## config.mk

```make
export PLATFORM = asap7
export DESIGN_NAME = unidad_control_multiciclo
export DESIGN_NICKNAME = d
export VERILOG_FILES = /design/src/rtl/unidad_control_multiciclo_pkg.sv /design/src/rtl/unidad_control_multiciclo_decodificador_salidas.sv /design/src/rtl/unidad_control_multiciclo.sv
export SDC_FILE = /design/constraint.sdc
export NUM_CORES = 1
export LEC_CHECK = 0
export ABC_CLOCK_PERIOD_IN_PS = 410
export BUFFER_PORTS_ARGS = -buffer_cell BUFx2_ASAP7_75t_R
export CAP_MARGIN = 20
export CORE_MARGIN = 2
export CORE_UTILIZATION = 49
export CORNER = WC
export CTS_CLUSTER_DIAMETER = 8
export DETAILED_ROUTE_END_ITERATION = 12
export PLACE_DENSITY = 0.82
export SYNTH_ARGS = -nofsm -noshare
export SYNTH_HDL_FRONTEND = slang
export SYNTH_SLANG_ARGS = --single-unit
```

## constraint.sdc

```tcl
# times in ps, capacitances in fF
create_clock -name clk -period 410 [get_ports clk]
set_input_delay 41 -clock clk [delete_from_list [all_inputs] [get_ports clk]]
set_output_delay 41 -clock clk [all_outputs]
set_load 2 [all_outputs]
```

## src/rtl/unidad_control_multiciclo_pkg.sv

```systemverilog
// Shared definitions for the multicycle MIPS-subset control unit.
//   - estado_t: FSM state encodings (INICIO..ERROR, 4 bits, 14-15 unused)
//   - opcode constants for the supported instructions
//   - codigo_UC values handed to ControladorALU
//   - alu_src_b and pc_fuente mux selector encodings
package paquete_control;

  typedef enum logic [3:0] {
    INICIO    = 4'd0,
    FETCH     = 4'd1,
    DECODE    = 4'd2,
    MEM_ADDR  = 4'd3,
    MEM_READ  = 4'd4,
    MEM_WB    = 4'd5,
    MEM_WRITE = 4'd6,
    EXEC_R    = 4'd7,
    R_WB      = 4'd8,
    EXEC_I    = 4'd9,
    I_WB      = 4'd10,
    BRANCH    = 4'd11,
    JUMP      = 4'd12,
    ERROR     = 4'd13
  } estado_t;

  localparam logic [5:0] OPCODE_R    = 6'b000000;
  localparam logic [5:0] OPCODE_LW   = 6'b100011;
  localparam logic [5:0] OPCODE_SW   = 6'b101011;
  localparam logic [5:0] OPCODE_BEQ  = 6'b000100;
  localparam logic [5:0] OPCODE_ADDI = 6'b001000;
  localparam logic [5:0] OPCODE_J    = 6'b000010;

  localparam logic [2:0] UC_R       = 3'b000;
  localparam logic [2:0] UC_ADD     = 3'b001;
  localparam logic [2:0] UC_NINGUNA = 3'b010;

  localparam logic [1:0] ALU_B_REG        = 2'b00;
  localparam logic [1:0] ALU_B_CUATRO     = 2'b01;
  localparam logic [1:0] ALU_B_INMED      = 2'b10;
  localparam logic [1:0] ALU_B_INMED_DESP = 2'b11;

  localparam logic [1:0] PC_ALU    = 2'b00;
  localparam logic [1:0] PC_ALUOUT = 2'b01;
  localparam logic [1:0] PC_SALTO  = 2'b10;

endpackage

```

## src/rtl/unidad_control_multiciclo_decodificador_salidas.sv

```systemverilog
// Purely combinational Moore decode of the control word from the current
// state. Only the FETCH PC/IR loads (gated by mem_listo) and the BRANCH PC
// load (gated by iguales) depend on inputs.
// Ports:
//   estado        in  4  current FSM state (14-15 decode like ERROR)
//   mem_listo     in  1  memory handshake
//   iguales       in  1  A == B from the datapath comparator
//   codigo_UC .. excepcion  out  datapath control word
module decodificador_salidas
  import paquete_control::*;
(
  input  logic [3:0] estado,
  input  logic       mem_listo,
  input  logic       iguales,
  output logic [2:0] codigo_UC,
  output logic       pc_escribir,
  output logic       ir_escribir,
  output logic       mem_leer,
  output logic       mem_escribir,
  output logic       i_o_d,
  output logic       reg_escribir,
  output logic       reg_dst,
  output logic       mem_a_reg,
  output logic       alu_src_a,
  output logic [1:0] alu_src_b,
  output logic [1:0] pc_fuente,
  output logic       excepcion
);

  always_comb begin
    codigo_UC    = UC_NINGUNA;
    pc_escribir  = 1'b0;
    ir_escribir  = 1'b0;
    mem_leer     = 1'b0;
    mem_escribir = 1'b0;
    i_o_d        = 1'b0;
    reg_escribir = 1'b0;
    reg_dst      = 1'b0;
    mem_a_reg    = 1'b0;
    alu_src_a    = 1'b0;
    alu_src_b    = ALU_B_REG;
    pc_fuente    = PC_ALU;
    excepcion    = 1'b0;

    case (estado_t'(estado))
      INICIO: ;
      FETCH: begin
        mem_leer    = 1'b1;
        alu_src_b   = ALU_B_CUATRO;
        codigo_UC   = UC_ADD;
        // PC+4 and the fetched word are captured only on the ready cycle
        ir_escribir = mem_listo;
        pc_escribir = mem_listo;
      end
      DECODE: begin
        alu_src_b = ALU_B_INMED_DESP;
        codigo_UC = UC_ADD;
      end
      MEM_ADDR, EXEC_I: begin
        alu_src_a = 1'b1;
        alu_src_b = ALU_B_INMED;
        codigo_UC = UC_ADD;
      end
      MEM_READ: begin
        mem_leer = 1'b1;
        i_o_d    = 1'b1;
      end
      MEM_WB: begin
        reg_escribir = 1'b1;
        mem_a_reg    = 1'b1;
      end
      MEM_WRITE: begin
        mem_escribir = 1'b1;
        i_o_d        = 1'b1;
      end
      EXEC_R: begin
        alu_src_a = 1'b1;
        codigo_UC = UC_R;
      end
      R_WB: begin
        reg_escribir = 1'b1;
        reg_dst      = 1'b1;
      end
      I_WB: reg_escribir = 1'b1;
      BRANCH: begin
        pc_fuente   = PC_ALUOUT;
        pc_escribir = iguales;
      end
      JUMP: begin
        pc_fuente   = PC_SALTO;
        pc_escribir = 1'b1;
      end
      default: excepcion = 1'b1;
    endcase
  end

endmodule

```

## src/rtl/unidad_control_multiciclo.sv

```systemverilog
// Multicycle MIPS-subset control unit: state register and next-state logic.
// The control word is produced by decodificador_salidas.
// Ports:
//   clk, reset (sync, active-high)
//   opcode     in  6  IR[31:26], valid from DECODE onward
//   iguales    in  1  A == B
//   mem_listo  in  1  memory completed this cycle
//   codigo_UC, pc_escribir, ir_escribir, mem_leer, mem_escribir, i_o_d,
//   reg_escribir, reg_dst, mem_a_reg, alu_src_a, alu_src_b, pc_fuente,
//   excepcion  out  datapath control word
//   estado     out  4  current state for debug
module unidad_control_multiciclo
  import paquete_control::*;
#(
  parameter logic [5:0] OP_R    = OPCODE_R,
  parameter logic [5:0] OP_LW   = OPCODE_LW,
  parameter logic [5:0] OP_SW   = OPCODE_SW,
  parameter logic [5:0] OP_BEQ  = OPCODE_BEQ,
  parameter logic [5:0] OP_ADDI = OPCODE_ADDI,
  parameter logic [5:0] OP_J    = OPCODE_J
)(
  input  logic       clk,
  input  logic       reset,
  input  logic [5:0] opcode,
  input  logic       iguales,
  input  logic       mem_listo,
  output logic [2:0] codigo_UC,
  output logic       pc_escribir,
  output logic       ir_escribir,
  output logic       mem_leer,
  output logic       mem_escribir,
  output logic       i_o_d,
  output logic       reg_escribir,
  output logic       reg_dst,
  output logic       mem_a_reg,
  output logic       alu_src_a,
  output logic [1:0] alu_src_b,
  output logic [1:0] pc_fuente,
  output logic       excepcion,
  output logic [3:0] estado
);

  estado_t estado_q;
  estado_t estado_d;

  always_ff @(posedge clk) begin
    if (reset) estado_q <= INICIO;
    else       estado_q <= estado_d;
  end

  always_comb begin
    estado_d = estado_q;
    case (estado_q)
      INICIO:   estado_d = FETCH;
      FETCH:    if (mem_listo) estado_d = DECODE;
      DECODE: begin
        if (opcode == OP_LW || opcode == OP_SW) estado_d = MEM_ADDR;
        else if (opcode == OP_R)                estado_d = EXEC_R;
        else if (opcode == OP_ADDI)             estado_d = EXEC_I;
        else if (opcode == OP_BEQ)              estado_d = BRANCH;
        else if (opcode == OP_J)                estado_d = JUMP;
        else                                    estado_d = ERROR;
      end
      MEM_ADDR:  estado_d = (opcode == OP_LW) ? MEM_READ : MEM_WRITE;
      MEM_READ:  if (mem_listo) estado_d = MEM_WB;
      MEM_WB:    estado_d = FETCH;
      MEM_WRITE: if (mem_listo) estado_d = FETCH;
      EXEC_R:    estado_d = R_WB;
      R_WB:      estado_d = FETCH;
      EXEC_I:    estado_d = I_WB;
      I_WB:      estado_d = FETCH;
      BRANCH:    estado_d = FETCH;
      JUMP:      estado_d = FETCH;
      // ERROR and the unused encodings only leave through reset
      default:   estado_d = ERROR;
    endcase
  end

  assign estado = estado_q;

  decodificador_salidas u_salidas (
    .estado       (estado_q),
    .mem_listo    (mem_listo),
    .iguales      (iguales),
    .codigo_UC    (codigo_UC),
    .pc_escribir  (pc_escribir),
    .ir_escribir  (ir_escribir),
    .mem_leer     (mem_leer),
    .mem_escribir (mem_escribir),
    .i_o_d        (i_o_d),
    .reg_escribir (reg_escribir),
    .reg_dst      (reg_dst),
    .mem_a_reg    (mem_a_reg),
    .alu_src_a    (alu_src_a),
    .alu_src_b    (alu_src_b),
    .pc_fuente    (pc_fuente),
    .excepcion    (excepcion)
  );

endmodule

```

==> metrics.md <==
| Metric | Value |
|---|---|
| Status | complete, no violations |
| TritonCTS Buffers | 3 |
| Clock skew | 2.172 ps |
| Power, Total | 0.1578 mW |
| DRC | 0 |
| Avg Synthesized Cell Area | 0.1108 um2 |
| Vias per inst | 6.342 |
| Power density over cell area | 12600 mW/mm2 |
| Synth warnings | 1 |
| Vias | 945 |
| # H-tree levels | 1 |
| Crit path largest cell delay | 106 ps |
| Post-Synthesis Cell Area | 9.754 um2 |
| Dpl hpwl | 218.6 um |
| Most common cell after layout, fill and taps aside | BUFx2 |
| Die width | 8.461 um |
| VDD IR max | 0.003987 V |
| Initial Util | 55.06% |
| Largest net degree at the start of global routing | 13 |
| CP Cell Sequence | BUFx2, INVx4, AND3x2, AO21x1, OR2x2, BUFx2 |
| Crit. End Element | output port |
| WL final | 262 um |
| Placement Setup Slack | 44.48 ps |
| Post-route cell area | 12.52 um2 |
| CTS root buf | BUFx2 |
| Final Hold Vio Count | 0 |
| Setup TNS Final | 0 ps |
| First-pass GRT wire length | 418 um |
| Slowest cell on the critical path | DFFHQNx1 |
| Site Rows | 15 |
| Io pins | 31 |
| Crit path time final | 400.1 ps |
| Max reg flops | 4 |
| Net count, final | 131 |
| Clk pin slew, worst setup/hold paths | 16 ps |
| HP Start | reset |
| Final setup viols | 0 |
| Worst hold margin | 17.13 ps |
| Placed cell areas | 12.07 um2 |
| Number of synthesized register bits | 4 |
| Buffers on Ports | 29 |
| First drt pass iteration count | 4 |
| Worst r2r path cells | 5 |
| DR WL/cell | 1.758 um |
| Critical Path Source | estado[1]$_SDFFE_PP0P_ |
| Die extent in y | 8.461 um |
| Clock Latency Late Sink | 51 ps |
| Routed Antenna Nets | 0 |
| Syn Nets | 98 |
| Worst-margin pin slew | 88.09 ps |
| Crit path depth | 6 |
| Clock tree buffer depth | 2 |
| Critical-path maximum fanout | 8 |
| Critical R2R Launch | estado[3]$_SDFFE_PP0P_ |
| Fraction of layout cells with a size suffix above 1 | 62.18% |
| HP Class | in -> reg |
| Cells after synthesis | 88 |
| R2R Setup Slk | 66 ps |
| CTS tree | built |
| Most frequent cells in the layout | BUFx2 (40), OA21x2 (10), AND3x1 (8) |
| Number of global-route vias before repair | 895 |
| Area grow syn2layout | 28.40% |
| Cts hold-fix bufs | 0 |
| Core Region | 17.71 um2 |
| Post-synth top flop | DFFHQNx1 |
| RSZ-0062 raised after global routing | false |
| Max_cap viols | 0 |
| Leak | 171.2 nW |
| CP dominant cell by count | BUFx2 |
| WHS Path Cells | 2 |
| Count of cell types in the netlist | 34 |
| Initial DRC count | 34 |
| ANT cells | 0 |
| Final worst slack | 9.852 ps |
| Cell family with most CP delay | flip-flops |
| Period utilisation layout | 97.60% |
| Grt total ovfl | 0 |
| Data required time of the critical path | 369 ps |
| Async S/R FF share, synth | 0% |
| Slew margin rel. | 72.47% |
| Total GRT Usage | 4.602% |
| Clk sinks | 4 |
| F_max | 2499 MHz |
| CP arrival | 359 ps |
| Final GP Congestion | 0.5859 |
| Seq/Total Area, Yosys | 11.96% |
| Buf/Inv on CP | 3 |
| Max-slew violation count | 0 |
| Die area | 71.59 um2 |
| Critical path type | reg -> out |
| CP Launch Type | flop |
worst reg2reg max path: stages (launching register included):
cell	delay, ps
DFFHQNx1	103
BUFx2	61
NAND2x1	23
OR3x1	60
OR3x1	52
AOI221x1	22
worst paths after layout:
path / end
hold reg to reg: estado[2]$_SDFFE_PP0P_
setup / recovery: pc_escribir
setup reg to reg: estado[1]$_SDFFE_PP0P_
hold / removal: estado[3]$_SDFFE_PP0P_
per-stage QoR:
step	instances	utilization (%)
floorplan	88	-
global placement	143	68.15
detailed placement	143	68.15
CTS	146	69.38
global route	149	70.70
finish	149	70.70
area by class of cell:
cell class / count / area, um2
Sequential cell: 4 / 1.181
Fill cell: 124 / 5.190
Inverter: 9 / 0.5686
Multi-Input combinational cell: 63 / 6.765
Timing Repair Buffer: 39 / 2.872
Tie cell: 1 / 0.04374
Tap cell: 30 / 0.8748
Clock buffer: 3 / 0.2187
power by group:
group	leakage [nW]	switching, mW	internal (mW)
combinational	157	0.0629	0.0637
sequential	11.8	0.00472	0.0167
clock	2.83	0.00386	0.00573
synthesized netlist by cell type, types with 3 or more instances:
cell type	count	share of area, %
INVx1	5	2.2
AO21x1	7	6.3
OA21x2	10	10
OA211x2	4	4.8
AND3x1	8	7.2
OR4x1	3	3.1
AND2x2	6	5.4
OR3x1	6	5.4
BUFx2	5	3.7
DFFHQNx1	4	12
layer usage:
layer  GRT usage, %  share of wire (%)  vias to the layer above  routed length [um]
M1                -                  -                      372                   -
M2            8.554                 32                      481                  83
M3            9.488                 49                       70                 128
M4            1.359                9.9                       22                  26
M5            2.990                8.8                        0                  23
M6                0                  0                        0                   0
M7                0                  0                        -                   0
logic make-up (layout without fill, tap and decap cells):
group	after synthesis	after routing	synth area share [%]
AND/OR/NAND/NOR	34	34	34.38
AO/OA/AOI/OAI	28	28	33.18
buffers and inverters	20	51	18.24
flip-flops	4	4	11.96
other	1	1	0.4484
XOR/XNOR	1	1	1.794
timing repair:
item,in CTS,in global routing
endpoints found under the hold margin,0,0
setup buffers,0,3
setup endpoints to repair,0,2
gates resized for setup,0,1
Note: power is estimated with default switching activity, not from simulation.
